--- src/rtl/sram_pkg.sv ---
// sram_pkg: shared state encoding, counter width and parameter check for sram_ctrl
package sram_pkg;
  localparam int WAIT_W = 4;
  typedef enum logic [2:0] {IDLE, RD, TURN, WSETUP, WPULSE, WHOLD} state_t;
  function automatic bit params_ok(int dw, int rd_wait, int wr_wait, int turnaround);
    return dw > 0 && dw % 8 == 0 && rd_wait inside {[0:15]} && wr_wait inside {[0:15]} &&
           turnaround inside {[0:15]};
  endfunction
endpackage

--- src/rtl/sram_ctrl.sv ---
// sram_ctrl: single-clock asynchronous-SRAM controller with valid/ready request port
module sram_ctrl import sram_pkg::*; #(
  parameter int AW = 19,
  parameter int DW = 16,
  parameter int RD_WAIT = 1,
  parameter int WR_WAIT = 1,
  parameter int TURNAROUND = 1
) (
  input  logic            clk_core,
  input  logic            reset,
  input  logic            req_valid,
  output logic            req_ready,
  input  logic            req_we,
  input  logic [AW-1:0]   req_addr,
  input  logic [DW-1:0]   req_wdata,
  input  logic [DW/8-1:0] req_be,
  output logic            rsp_valid,
  output logic [DW-1:0]   rsp_rdata,
  output logic [AW-1:0]   sram_a,
  output logic [DW-1:0]   sram_d_out,
  input  logic [DW-1:0]   sram_d_in,
  output logic            sram_d_oe,
  output logic            sram_ce_n,
  output logic            sram_oe_n,
  output logic            sram_we_n,
  output logic [DW/8-1:0] sram_be_n
);
  localparam int BW = DW / 8;
  localparam logic [WAIT_W-1:0] RD_LD = WAIT_W'(RD_WAIT);
  localparam logic [WAIT_W-1:0] WR_LD = WAIT_W'(WR_WAIT);
  localparam logic [WAIT_W-1:0] TA_LD = WAIT_W'(TURNAROUND > 0 ? TURNAROUND - 1 : 0);
  if (!params_ok(DW, RD_WAIT, WR_WAIT, TURNAROUND)) begin : g_param_err
    $error("sram_ctrl: DW must be a multiple of 8 and wait/turnaround values must be 0..15");
  end
  state_t state, next;
  logic [WAIT_W-1:0] cnt, cnt_d;
  logic [BW-1:0] be_q, be_n_d;
  logic [DW-1:0] wdata_q;
  logic last_rd, accept, done, rd_done;
  logic ce_n_d, oe_n_d, we_n_d, d_oe_d;
  assign req_ready = state == IDLE;
  assign accept = req_valid && req_ready;
  assign done = cnt == '0;
  assign rd_done = state == RD && done;
  always_ff @(posedge clk_core) begin
    if (reset) begin
      state <= IDLE;
      cnt <= '0;
    end else begin
      state <= next;
      cnt <= cnt_d;
    end
  end
  always_comb begin
    next = state;
    case (state)
      IDLE:    if (accept) next = !req_we ? RD : (last_rd && TURNAROUND > 0) ? TURN : WSETUP;
      RD:      if (done) next = IDLE;
      TURN:    if (done) next = WSETUP;
      WSETUP:  next = WPULSE;
      WPULSE:  if (done) next = WHOLD;
      WHOLD:   next = IDLE;
      default: next = IDLE;
    endcase
  end
  // Strobes are registered, so decode them from the state being entered.
  always_comb begin
    ce_n_d = next inside {IDLE, TURN};
    oe_n_d = next != RD;
    we_n_d = next != WPULSE;
    d_oe_d = next inside {WSETUP, WPULSE, WHOLD};
    be_n_d = ce_n_d ? '1 : ~(accept ? req_be : be_q);
    cnt_d = next == state ? cnt - 1'b1 :
            next == RD ? RD_LD : next == TURN ? TA_LD : next == WPULSE ? WR_LD : '0;
  end
  always_ff @(posedge clk_core) begin
    if (reset) begin
      sram_ce_n <= 1'b1;
      sram_oe_n <= 1'b1;
      sram_we_n <= 1'b1;
      sram_be_n <= '1;
      sram_d_oe <= 1'b0;
      sram_a <= '0;
      sram_d_out <= '0;
      rsp_valid <= 1'b0;
      rsp_rdata <= '0;
      last_rd <= 1'b0;
      be_q <= '0;
      wdata_q <= '0;
    end else begin
      sram_ce_n <= ce_n_d;
      sram_oe_n <= oe_n_d;
      sram_we_n <= we_n_d;
      sram_be_n <= be_n_d;
      sram_d_oe <= d_oe_d;
      rsp_valid <= rd_done || state == WHOLD;
      if (accept) begin
        sram_a <= req_addr;
        be_q <= req_be;
        wdata_q <= req_wdata;
      end
      if (next == WSETUP) sram_d_out <= accept ? req_wdata : wdata_q;
      if (rd_done) rsp_rdata <= sram_d_in;
      if (rd_done) last_rd <= 1'b1;
      else if (state == WHOLD) last_rd <= 1'b0;
    end
  end
endmodule
--- config.mk ---
export PLATFORM = ihp-sg13g2
export DESIGN_NAME = sram_ctrl
export DESIGN_NICKNAME = d
export VERILOG_FILES = /design/src/rtl/sram_pkg.sv /design/src/rtl/sram_ctrl.sv
export SDC_FILE = /design/constraint.sdc
export NUM_CORES = 1
export LEC_CHECK = 0
export BUFFER_PORTS_ARGS = -buffer_cell sg13g2_buf_2
export CORE_UTILIZATION = 52
export DETAILED_ROUTE_END_ITERATION = 10
export GPL_ROUTABILITY_DRIVEN = 0
export GPL_TIMING_DRIVEN = 0
export HOLD_SLACK_MARGIN = 0.05
export PLACE_DENSITY = 0.83
export SLEW_MARGIN = 30
export SYNTH_ARGS = -nofsm -noshare
export SYNTH_HDL_FRONTEND = slang
export SYNTH_SLANG_ARGS = --single-unit
export TNS_END_PERCENT = 1
--- constraint.sdc ---
create_clock -name clk_core -period 1.31 [get_ports clk_core]
set_input_delay 0.131 -clock clk_core [delete_from_list [all_inputs] [get_ports clk_core]]
set_output_delay 0.131 -clock clk_core [all_outputs]
set_load 0.05 [all_outputs]
# --- Word level (Yosys, flattened, before mapping) ---
# Index checks and enable logic that the tools add are counted.
word_totals:
  elab_cells: 54
  regBits: 84
classes:
  eq_ne: 13
  reduce_logical: 10
  mux: 15
  addsub: 1
  bitwise: 1
ops:
  columns: ["operator", "count"]
  rows:
  - ["$mux 16", 1]
  - ["$pmux 3 s5", 1]
  - ["$eq 3x2->1 const B", 4]
  - ["$eq 3x3->1 const B", 4]
  - ["$mux 3", 4]
  - ["$eq 3x1->1 const B", 2]
  - ["$logic_not 3->1", 2]
  - ["$mux 1", 6]
  - ["$logic_not 4->1", 1]
  - ["$mux 2", 2]
  - ["$mux 4", 1]
  - ["$reduce_bool 2->1", 2]
  - ["$sub 4x1->4 const B", 1]
  - ["$eq 3x3->1", 1]
  - ["$ne 3x1->1 const B", 1]
  - ["$ne 3x3->1 const B", 1]
  - ["$reduce_bool 3->1", 1]
  - ["$logic_and 1x1->1", 2]
  - ["$not 2->2", 1]
  - ["$reduce_or 2->1", 1]
  - ["$logic_or 1x1->1", 1]

# --- Longest topological paths before layout ---
# Gate-level depths: netlist of the first run.
depth:
  ltp_word: 9
  ltp_mapped: 8

# --- Least setup slack after synthesis of the first run ---
# No wires, ideal clock.
synth_timing:
  path_type: "register to register"
  from: "register cnt[0]"
  to: "register sram_d_out[0]"
  required_ns: 1.188
  path_buffers: 1
  stages_incl_launch_ff: 6
  arrival_time_ns: 1.038
  slack_ns: 0.150
  synth_period_minus_slack_ns: 1.160
  setup_ns: 0.122
  cell_sequence: "dfrbpq_1 -> nor4_2 -> nand2_2 -> a21oi_2 -> buf_8 -> mux2_1"
synth_via:
  elab_chain_cells: 4
  elab_cells_between_ends: 6
  classes_between: "eq/ne (1); mux (4); reduce/logical (1)"
synth_lines:
  columns: ["element", "line_no", "text"]
  rows:
  - ["start: declaration", "sram_ctrl.sv:36", "logic [WAIT_W-1:0] cnt, cnt_d;"]
  - ["start signal: assignment", "sram_ctrl.sv:51", "cnt <= cnt_d;"]
  - ["$logic_not 4->1 *", "sram_ctrl.sv:43", "assign done = cnt == '0;"]
  - ["$mux 3 (on tied branches)", "sram_ctrl.sv:61, sram_ctrl.sv:58, sram_ctrl.sv:59", null]
  - ["$pmux 3 s5 *", "sram_ctrl.sv:56", "case (state)"]
  - ["$eq 3x2->1 *", "sram_ctrl.sv:102", "if (next == WSETUP) sram_d_out <= accept ? req_wdata : wdata_q;"]
  - ["end signal: assignment", "sram_ctrl.sv:102", null]
  - ["end: declaration", "sram_ctrl.sv:20", "output logic [DW-1:0] sram_d_out,"]
# Mark *: on every way between the ends. The rest lies on a longest branch, timed or not.
# A chain may end at the register's enable or synchronous reset.

# --- Worst setup path in the final report of the first run ---
layout_timing:
  from: "register cnt[0]"
  to: "register rsp_rdata[14]"
layout_via:
  elab_chain_cells: 2
layout_lines:
  columns: ["element", "line_no", "text"]
  rows:
  - ["$logic_not 4->1", "sram_ctrl.sv:43", null]
  - ["$logic_and 1x1->1", "sram_ctrl.sv:44", "assign rd_done = state == RD && done;"]
  - ["end signal: assignment", "sram_ctrl.sv:103", "if (rd_done) rsp_rdata <= sram_d_in;"]
  - ["end: declaration", "sram_ctrl.sv:18", "output logic [DW-1:0] rsp_rdata,"]
# Every way passes these cells.

==> results.md, run 1 <==
- Net Sw Frac: 24.37%
- Vias per cell: 5.338
- Setup_tns: 0 ps
- Seq/Total Area, Yosys: 61.25%
- Port bufs: 114
- Fill cells: 440
- Critical path buffers and inverters: 4
- Measured slew at the worst slew-check pin: 232.6 ps
- VDD IR max: 8544 uV
- Clock root cell: buf_4
- Largest area contributor in the netlist: dfrbpq_1
- Critical Path End: rsp_rdata[14]$_SDFFE_PP0P_
- Tap cell count: 0
- Setup CP Type: reg -> reg
- Compound-Gate Fraction of Synth Area: 9.397%
- Drt drc: 0
- Most frequent CP cell: buf_8
- Worst path depth: 8
- Clock Power Share: 22.2%
- Final Max Slew Viols: 0
- Fmax: 777.4 MHz
- Dpl ws: -349.1 ps
- Placed cell area: 8515 um^2
- Mean Syn Cell Area: 18.31 um^2
- Pwr/cell area: 720.9 nW/um^2
- R2R cell count: 8
- DIE AREA: 22100 um^2
- Cells after DPL: 586
- Commonest cells post-synth: 110 x nand2_1, 84 x dfrbpq_1, 60 x a21oi_1
- Worst Setup SP: cnt[0]$_SDFF_PP0_
- XOR/XNOR share of the synthesized area: 0.2160%
- Clk buf depth: 2
- Reg2reg start: cnt[0]$_SDFF_PP0_
- Clock skew: 3.338 ps
- Num CTS Buffers: 17
- Antenna cells: 0
- Crit path max fanout: 8
- CP cell instances: or4_2, buf_4, buf_8, nor3_2, buf_8, buf_8, nand2_2, a21oi_1
- Failing checks: fanout limit
- Int Power: 5546 uW
- Die height: 148.7 um
- Family with the most delay on the worst path: simple AND/OR/NAND/NOR gates
- Final instance area: 10170 um^2
- Final Hold Vio Count: 0
- Ys flop type: dfrbpq_1
- Grt ovf: 0
- Area Overhead vs Synth: 51.42%
- Share of layout cells above drive strength 1: 28.05%
- Clock Pin Slew Worst Setup and Hold Paths: 40 ps
- Status: finished, violations left
- DRT Pass-1 Iters: 4
- Synth area leaders: dfrbpq_1 61%, nand2_1 12%, a21oi_1 8.1%
- Nets@finish: 728
- Dpl hpwl: 11250 um
- Vias in the first global route: 3692
- Min cycle time layout: 1286 ps
- Effective utilization at floorplan: 54.11%
- Die width: 148.7 um
- Net Sw Power: 1787 uW
- Simple logic cell fraction of the synthesized area: 20.58%
- Antenna violations before repair: 0
- Min Hold Slack: 107.6 ps
- Fin worst setup slack: 23.60 ps
- HP Class: in -> reg
- Clock sinks: 84
- CP Launch Type: flip-flop
- WP data required: 1510 ps
- Yosys top cell area share: 61.25%
- Comb pwr share: 24.1%
- FF+latch count, synth: 84
- Synth warnings: 1
- Synth Cell Area: 6719 um^2
- R2r endpoint: rsp_rdata[14]$_SDFFE_PP0P_
- Most frequent cell after synthesis: nand2_1
- Clk Latency, worst-skew pair: 330 ps
- Drt total wl: 17310 um
- Synth unique cells: 31
- Max-cap viol count: 0
- Period utilization: 98.20%
- Core area: 12420 um^2
- Finished Layout Cells: 681
- Post-synthesis mux area share: 4.780%
- # setup viols final: 0
- CTS tree: done
- Max-fanout violation count: 1
- Critical path's slowest cell: or4_2
- Total GRT Usage: 10.53%
- Antenna viol nets, final: 0
- Routed wire length per instance: 25.42 um
- Reg2Reg Setup Slack: 20 ps
- First-pass GRT wire length: 25880 um
- Seq pwr share: 53.6%
- Pin count of the biggest net entering global routing: 17
- Std-Cell Rows: 29
- CP arrival: 1480 ps
- Crit end category: flip-flop
- Leakage Power: 0.2310 uW
- Worst stage delay on the critical path: 250 ps
- H-Tree Depth: 4
- Relative slew slack: 90.72%
- Unrepaired setup endpoints after global routing: true
- Largest family of logic cells by synthesized area: simple AND/OR/NAND/NOR gates
- Iter 0 DRT Violations: 193
- # IOs: 116
- Total number of vias: 3635
- Mapped Cells: 367
sequential cells by signal, indices dropped and copies added, names as in the netlist:
register and count:
sram_ce_n 1, sram_oe_n 1, sram_we_n 1, rsp_rdata 16
sram_be_n 2, rsp_valid 1, be_q 2, sram_d_out 16
last_rd 1, sram_a 19, wdata_q 16, state 3
sram_d_oe 1, cnt 4
worst reg2reg max path, delay by kind of cell, from the launching register on:
family	cells	stage delay, ps
AND/OR/NAND/NOR	3	490
buffers and inverters	4	390
flip-flops	1	200
AO/OA/AOI/OAI	1	80
cell families (layout without fill, tap and decap cells):
logic type | count (synthesis) | count (layout)
simple gates | 171 | 171
buf+inv | 26 | 257
mux | 17 | 17
compound gates | 67 | 67
xor+xnor | 1 | 1
other cells | 1 | 84
flops | 84 | 84
cell type report:
class                      instances  area (um^2)  share of cell area [%]
tie                               84        609.6                   5.993
timing repair buffer             202         2297                   22.58
clock buffer                      17        391.9                   3.852
sequential                        84         4119                   40.49
multi-input combinational        256         2428                   23.86
buffer                            24        252.2                   2.479
inverter                           2        10.89                  0.1070
clock inverter                    12        65.32                  0.6421
worst min path at each step:
stage	cells after the start	endpoint	slack, ps	startpoint
3_3_place_gp	2	rsp_rdata[9]$_SDFFE_PP0P_	290	rsp_rdata[9]$_SDFFE_PP0P_
5_1_grt	4	state[1]$_SDFF_PP0_	110	req_we
3_5_place_dp	2	sram_a[17]$_SDFFE_PP0P_	290	sram_a[17]$_SDFFE_PP0P_
2_1_floorplan	2	rsp_rdata[0]$_SDFFE_PP0P_	240	sram_d_in[0]
4_1_cts	4	state[1]$_SDFF_PP0_	80	req_we
6_report	4	state[1]$_SDFF_PP0_	110	req_we
per-layer routing:
layer	up-vias	track usage, %	routed length, um
Metal1	1825	-	-
Metal2	1664	28.06	9562
Metal3	146	15.07	7007
Metal4	0	0.5629	742
Metal5	-	0	0
timing repair:
action                                  CTS  global route
hold buffers                             55             0
endpoints found under the setup margin   47            52
setup buffers                             7             4
resized for setup                        19            34
hold endpoints to repair                 55             0
pin swaps                                 4             3
layout by cell type, fill, tap and decap left out, types with 2 or more instances in the layout:
master         count
dlygate4sd2_1      2
tiehi             84
nor2b_1           20
a21oi_1           52
nand3_1            3
buf_4              9
dlygate4sd3_1     53
buf_2            124
and2_1             3
buf_1             31
nor3_1             6
dfrbpq_2           2
nand2_1          103
nand3b_1           2
o21ai_1            2
nand4_1            2
dfrbpq_1          82
inv_1             14
nor2_1            10
buf_8             24
or2_1              3
a21oi_2            9
nand2_2            9
mux2_2             7
mux2_1            10
a221oi_1           3
nand2b_1           3
per-stage QoR:
| step | util [%] | total power (uW) |
|---|---|---|
| finish | 81.93 | 7334 |
| global route | 81.93 | 7581 |
| CTS | 80.35 | 7163 |
| detailed placement | 68.57 | 5355 |
| global placement | 67.29 | 5261 |
| floorplan | - | 4915 |
power by group through the flow:
stage | registers (uW) | logic, uW | clock network (uW)
global route | 3950 | 1880 | 1750
CTS | 3930 | 1580 | 1650
finish | 3930 | 1770 | 1630
floorplan | 4230 | 684 | 0
global placement | 3960 | 1310 | 0
detailed placement | 3960 | 1390 | 0
(Power assumes the default switching activity.)
==> inputs of run 2 (changes only) <==
--- a/config.mk
+++ b/config.mk
@@ -12,6 +12,7 @@
 export GPL_TIMING_DRIVEN = 0
 export HOLD_SLACK_MARGIN = 0.05
 export PLACE_DENSITY = 0.83
+export SETUP_SLACK_MARGIN = 0.4
 export SLEW_MARGIN = 30
 export SYNTH_ARGS = -nofsm -noshare
 export SYNTH_HDL_FRONTEND = slang
==> run 2 against run 1 <==
Effect of this change:
- fmax is 4.4% lower
- the flow finishes with violations (fanout limit, setup timing)
- clock power up 4%
- critical path depth stayed put
- critical path type unchanged
==> results.md, run 2 (synthesized netlist as in run 1, its figures left out) <==
- Status: finished, violations left
- Failing checks: fanout limit, setup timing
- Max-fanout violation count: 1 (unchanged)
- Finished Layout Cells: 686 (+0.73%)
- Hold Path End: state[1]$_SDFF_PP0_
- Clock Pin Slew Worst Setup and Hold Paths: 40 ps (about the same)
- Antenna viol nets, final: 0 (unchanged)
- CP Launch Type: flip-flop
- # setup viols final: 5 (+5)
- Final Hold Vio Count: 0 (unchanged)
- Crit path max fanout: 8 (unchanged)
- Critical path buffers and inverters: 4 (unchanged)
- # IOs: 116 (unchanged)
- Clk buf depth: 2 (unchanged)
- Clock sinks: 84 (unchanged)
- Share of layout cells above drive strength 1: 41.98% (+14 points)
- Clock root cell: buf_4
- Worst stage delay on the critical path: 270 ps (+20 ps)
- Fin util: 89.39% (+7.5 points)
- Dpl hpwl: 11190 um (-0.52%)
- Num CTS Buffers: 17 (unchanged)
- Nets@finish: 733 (+0.69%)
- H-Tree Depth: 4 (unchanged)
- Worst hold start: req_we
- Area Overhead vs Synth: 65.22%
- Die height: 148.7 um (unchanged)
- Drt total wl: 23680 um (+37%)
- WHS Path Cells: 4 (unchanged)
- VDD IR max: 7461 uV (-13%)
- GR Metal3 Demand/Resource: 15.73% (+0.66 points)
- DIE AREA: 22100 um^2 (unchanged)
- Most frequent cells in the layout: 118 x buf_2, 84 x tiehi, 79 x dfrbpq_1
- CP cell instances: or4_2, buf_8, buf_16, nor3_2, buf_8, buf_16, nand2_2, a21oi_2
- Unrepaired setup endpoints after global routing: true
- R2r endpoint: rsp_rdata[13]$_SDFFE_PP0P_
- Fin worst setup slack: -35.99 ps (-59.59 ps)
- Vias per cell: 6.224 (+17%)
- Tap cell count: 0 (unchanged)
- Final Max Slew Viols: 0 (unchanged)
- Family with the most delay on the worst path: simple AND/OR/NAND/NOR gates
- Cells after DPL: 586 (unchanged)
- Max-cap viol count: 0 (unchanged)
- Critical path's slowest cell: or4_2
- Effective utilization at floorplan: 54.11% (unchanged)
- Relative slew slack: 87.13% (-3.6 points)
- Setup CP Type: reg -> reg
- Drt drc: 0 (unchanged)
- Metal2 usage: 31.64% (+3.6 points)
- Reg2reg start: cnt[1]$_SDFF_PP0_
- Reg2Reg Setup Slack: -40 ps (-60 ps)
- Antenna violations before repair: 0 (unchanged)
- Metal4 Use GR: 0.5420% (-0.021 points)
- Core area: 12420 um^2 (unchanged)
- Vias in the first global route: 3815 (+3.3%)
- Die width: 148.7 um (unchanged)
- Total GRT Usage: 11.50% (+0.97 points)
- GRT Max-Usage Layer: Metal2
- Pwr/cell area: 724.8 nW/um^2 (+0.55%)
- Total number of vias: 4270 (+17%)
- Fill cells: 292 (-34%)
- Clk Latency, worst-skew pair: 340 ps (about the same)
- Measured slew at the worst slew-check pin: 322.7 ps (+90.15 ps)
- Fmax: 742.9 MHz (-4.4%)
- Most common cell after layout, fill and taps aside: buf_2
- Routed wire length per instance: 34.51 um (+36%)
- HP Class: in -> reg
- Antenna cells: 0 (unchanged)
- Grt ovf: 0 (unchanged)
- Biggest register: sram_a
- Crit end category: flip-flop
- Largest register FFs: 19 (unchanged)
- Pin count of the biggest net entering global routing: 17 (unchanged)
- WP data required: 1510 ps (about the same)
- Min cycle time layout: 1346 ps (+59.59 ps)
- Leakage Power: 0.2137 uW (-7.5%)
- Iter 0 DRT Violations: 414 (+110%)
- CP arrival: 1550 ps (+70 ps)
- Port bufs: 114 (unchanged)
- Clock skew: 16.95 ps (+13.61 ps)
- CTS tree: done
- Std-Cell Rows: 29 (unchanged)
- R2R cell count: 8 (unchanged)
- Period utilization: 102.7% (+4.5 points)
- DRT Pass-1 Iters: 4 (unchanged)
- First-pass GRT wire length: 27970 um (+8.1%)
run 2: cell count changes in the layout (fill, tap and decap cells not counted), sizes merged:
cell	change
dlygate4sd3	+1
dlygate4sd2	-2
buf	+6
run 2: layout make-up:
cell class	count	area, um^2	area share [%]
Multi-Input combinational cell	256	2811	25.32
Clock inverter	12	65.32	0.5884
Timing Repair Buffer	207	2647	23.85
Buffer	24	440.9	3.972
Inverter	2	10.89	0.09807
Tie cell	84	609.6	5.492
Sequential cell	84	4124	37.15
Clock buffer	17	391.9	3.531
run 2: per-layer routing:
layer   share of wire (%)  wire (um)
Metal5                  0          0
Metal2                 51      12100
Metal4                 11       2587
Metal3                 38       8985
run 2: power by group:
group	switching, uW	total, uW	internal [uW]
Sequential	115	3960	3840
Combinational	1280	2400	1120
Clock	742	1690	950
run 2: what timing repair did:
item | CTS | global route
pin swaps | 20 | 79
setup buffers | 12 | 5
setup endpoints to repair | 83 | 83
hold buffers | 53 | 1
hold endpoints to repair | 55 | 1
gates resized for setup | 57 | 131
run 2: worst max-delay path by stage:
stage,startpoint,endpoint,cells after the start
detailed placement,cnt[0]$_SDFF_PP0_,rsp_rdata[13]$_SDFFE_PP0P_,8
global route,cnt[1]$_SDFF_PP0_,cnt[0]$_SDFF_PP0_,7
finish,cnt[1]$_SDFF_PP0_,rsp_rdata[13]$_SDFFE_PP0P_,8
CTS,cnt[0]$_SDFF_PP0_,rsp_rdata[4]$_SDFFE_PP0P_,8
global placement,cnt[1]$_SDFF_PP0_,sram_d_out[4]$_SDFFE_PP0P_,5
floorplan,cnt[1]$_SDFF_PP0_,sram_d_out[0]$_SDFFE_PP0P_,5
run 2: worst register-to-register path, stage by stage, from the launching register on:
cell,delay [ps]
dfrbpq_2,200
or4_2,270
buf_8,100
buf_16,70
nor3_2,170
buf_8,140
buf_16,80
nand2_2,80
a21oi_2,110
run 2: stage by stage:
| stage | TNS, ps | power [uW] | cell area, um^2 | hold slack [ps] | setup WS, ps |
|---|---|---|---|---|---|
| final | -118.7 | 8046 | 11100 | 91.63 | -35.99 |
| after global routing | -378.4 | 8263 | 11100 | 94.07 | -91.48 |
| after CTS | 0 | 7353 | 10210 | -40.16 | 96.37 |
| after detailed placement | -7276 | 5352 | 8517 | 289.1 | -304.1 |
| after global placement | -88.85 | 5260 | 8357 | 285.8 | -12.45 |
| after floorplan | 0 | 4916 | 7323 | 236.8 | 177.9 |
==> inputs of run 3 (changes only) <==
--- a/config.mk
+++ b/config.mk
@@ -5,6 +5,7 @@
 export SDC_FILE = /design/constraint.sdc
 export NUM_CORES = 1
 export LEC_CHECK = 0
+export ABC_AREA = 1
 export BUFFER_PORTS_ARGS = -buffer_cell sg13g2_buf_2
 export CORE_UTILIZATION = 52
 export DETAILED_ROUTE_END_ITERATION = 10
==> run 3 against run 2 <==
Effect of this change:
- the run still ends with fanout limit, setup timing unresolved
- wire length is 19% lower
- critical path type unchanged
- power is 6.7% higher
- die area is 0.27% higher
- critical path depth is 4 higher
- largest cell class unchanged
==> results.md, run 3 <==
- Synth Cell Area: 6742 um^2 (+0.35%)
- Most frequent CP cell: nand2_2
- Iter 0 DRT Violations: 416 (+0.48%)
- Comb pwr share: 30.7% (+0.9 points)
- Std-Cell Rows: 29 (unchanged)
- Final Hold Vio Count: 0 (unchanged)
- Drt total wl: 19160 um (-19%)
- Clock Power Share: 19.6% (-1.4 points)
- WP data required: 1520 ps (about the same)
- Nets@finish: 743 (+1.4%)
- Fin util: 83.61% (-5.8 points)
- Area Overhead vs Synth: 53.98%
- Most common cell after layout, fill and taps aside: buf_2
- Fill cells: 430 (+47%)
- Most frequent cells in the layout: 121 x buf_2, 84 x tiehi, 79 x dfrbpq_1
- Pin count of the biggest net entering global routing: 17 (unchanged)
- Critical path's slowest cell: dfrbpq_2
- Measured slew at the worst slew-check pin: 257.1 ps (-65.61 ps)
- Antenna viol nets, final: 0 (unchanged)
- Min cycle time layout: 1348 ps (+1.838 ps)
- Mapped Cells: 376 (+2.5%)
- Relative slew slack: 89.75% (+2.6 points)
- Port bufs: 115 (+0.88%)
- Vias per cell: 5.545 (-11%)
- Seq pwr share: 49.7% (+0.5 points)
- WHS Path Cells: 3 (-1)
- Net Sw Frac: 28.78% (+2.3 points)
- Family with the most delay on the worst path: simple AND/OR/NAND/NOR gates
- Clk buf depth: 2 (unchanged)
- Net Sw Power: 2470 uW (+16%)
- Drt drc: 0 (unchanged)
- Pwr/cell area: 826.6 nW/um^2 (+14%)
- Clk Latency, worst-skew pair: 330 ps (about the same)
- Clock Pin Slew Worst Setup and Hold Paths: 30 ps (about the same)
- Unrepaired setup endpoints after global routing: true
- Status: finished, violations left
- CTS tree: done
- Vias in the first global route: 3691 (-3.3%)
- # setup viols final: 16 (+11)
- Total GRT Usage: 10.80% (-0.69 points)
- Register Area: 4124 um^2 (unchanged)
- Synth warnings: 1 (unchanged)
- Antenna cells: 0 (unchanged)
- Final Max Slew Viols: 0 (unchanged)
- DRT Pass-1 Iters: 5 (+1)
- Synth area leaders: dfrbpq_1 61%, o21ai_1 7.3%, a21oi_1 5.5%
- Failing checks: fanout limit, setup timing
- CP arrival: 1560 ps (about the same)
- Routed wire length per instance: 27.42 um (-21%)
- Most frequent cell after synthesis: dfrbpq_1
- Max-fanout violation count: 1 (unchanged)
- Share of layout cells above drive strength 1: 33.05% (-8.9 points)
- Total number of vias: 3876 (-9.2%)
- Setup CP Type: reg -> reg
- Leakage Power: 0.2264 uW (+5.9%)
- Worst stage delay on the critical path: 210 ps (-60 ps)
- Seq/Total Area, Yosys: 61.03% (-0.21 points)
- Max-cap viol count: 0 (unchanged)
- Tap cell count: 0 (unchanged)
- Core area: 12420 um^2 (unchanged)
- Effective utilization at floorplan: 54.30% (+0.19 points)
- CP cell instances: buf_1, nor2_1, nand2_2, nand2_1, nand2_2, nand3_1, nand2_2, buf_8, buf_16, nor2_2, a21oi_2, nor2_2
- Mean Syn Cell Area: 17.93 um^2 (-2.1%)
- Biggest register: sram_a
- Fin worst setup slack: -37.83 ps (-1.838 ps)
- R2R cell count: 12 (+4)
- Dpl ws: -321.8 ps (-17.74 ps)
- H-Tree Depth: 4 (unchanged)
- VDD IR max: 8676 uV (+16%)
- Int Power: 6111 uW (+3.4%)
- CP Launch Type: flip-flop
- Dpl hpwl: 11790 um (+5.4%)
- Ys flop type: dfrbpq_1
- DIE AREA: 22160 um^2 (+0.27%)
- Multi-input gate area: 2188 um^2 (-22%)
- Yosys top cell area share: 61.03% (-0.21 points)
- Crit end category: flip-flop
- Commonest cells post-synth: 84 x dfrbpq_1, 54 x o21ai_1, 42 x inv_1
- First-pass GRT wire length: 26350 um (-5.8%)
- Synth unique cells: 24 (-23%)
- Period utilization: 102.9% (+0.14 points)
- Largest register FFs: 19 (unchanged)
- HP Class: in -> reg
- Clock root cell: buf_4
- Crit path max fanout: 8 (unchanged)
- Num CTS Buffers: 17 (unchanged)
- Die height: 148.9 um (+0.13%)
- FF+latch count, synth: 84 (unchanged)
- Grt ovf: 0 (unchanged)
- Clock sinks: 84 (unchanged)
- Antenna violations before repair: 0 (unchanged)
- Clock skew: 6.246 ps (-10.70 ps)
- Critical path buffers and inverters: 3 (-1)
- Largest area contributor in the netlist: dfrbpq_1
- # IOs: 116 (unchanged)
- Worst path depth: 12 (+4)
- Fmax: 741.9 MHz (-0.14%)
- Die width: 148.9 um (+0.13%)
==> run 3: path summary, 6_finish.rpt <==
kind,start,end,slack (ps)
worst max-delay path,state[0]$_SDFF_PP0_,sram_d_out[15]$_SDFFE_PP0P_,-40
worst min-delay path,sram_d_in[11],rsp_rdata[11]$_SDFFE_PP0P_,60
worst max register to register,state[0]$_SDFF_PP0_,sram_d_out[15]$_SDFFE_PP0P_,-40
worst min register to register,rsp_rdata[9]$_SDFFE_PP0P_,rsp_rdata[9]$_SDFFE_PP0P_,290
==> run 3: area by class of cell <==
cell class | instances | area share [%]
Sequential cell | 84 | 39.72
Inverter | 42 | 2.220
Clock buffer | 20 | 3.985
Multi-Input combinational cell | 227 | 21.08
Tie cell | 84 | 5.872
Timing Repair Buffer | 208 | 23.30
Buffer | 22 | 3.198
Clock inverter | 12 | 0.6292
==> run 3: cells by family after synthesis <==
| group | share of synthesized area (%) |
|---|---|
| other | 0.1076 |
| XOR/XNOR | 0.2153 |
| AND/OR/NAND/NOR | 14.91 |
| buffers and inverters | 7.078 |
| flip-flops | 61.03 |
| multiplexers | 0.5382 |
| AO/OA/AOI/OAI | 16.12 |
==> run 3: repair_timing <==
action | 4_1_cts | 5_1_grt
hold endpoints to repair | 42 | 0
gates resized for setup | 33 | 35
setup endpoints to repair | 82 | 83
hold buffers | 42 | 0
pin swaps | 13 | 26
setup buffers | 22 | 7
==> run 3: layer usage <==
layer	wire (um)	part of all wire [%]	up-vias	global-route usage, %
Metal4	1793	9.4	6	0.6671
Metal5	21	0.11	-	0
Metal3	6458	34	252	13.42
Metal1	-	-	1841	-
Metal2	10890	57	1777	31.37
==> run 3: power by group through the flow <==
stage / logic [uW] / registers, uW / clock network, uW
floorplan: 864 / 4750 / 0
global placement: 1850 / 4250 / 0
detailed placement: 1960 / 4280 / 0
CTS: 2250 / 4240 / 1670
global route: 2800 / 4300 / 1820
finish: 2630 / 4270 / 1690
==> run 3: metrics by stage <==
stage                     instance area, um^2  instances  hold slack (ps)  total power [uW]  TNS [ps]
after floorplan                          7348        459            266.3              5618         0
after global placement                   8392        574            275.2              6105         0
after detailed placement                 8551        596            277.1              6240     -6966
after CTS                               10080        692            52.39              8160         0
after global routing                    10380        699            48.78              8908     -2208
final                                   10380        699            63.56              8582    -187.1
==> run 3: worst reg2reg max path: stages (launching register included) <==
cell	delay [ps]
dfrbpq_2	210
buf_1	80
nor2_1	110
nand2_2	120
nand2_1	70
nand2_2	60
nand3_1	60
nand2_2	150
buf_8	130
buf_16	80
nor2_2	70
a21oi_2	50
nor2_2	50
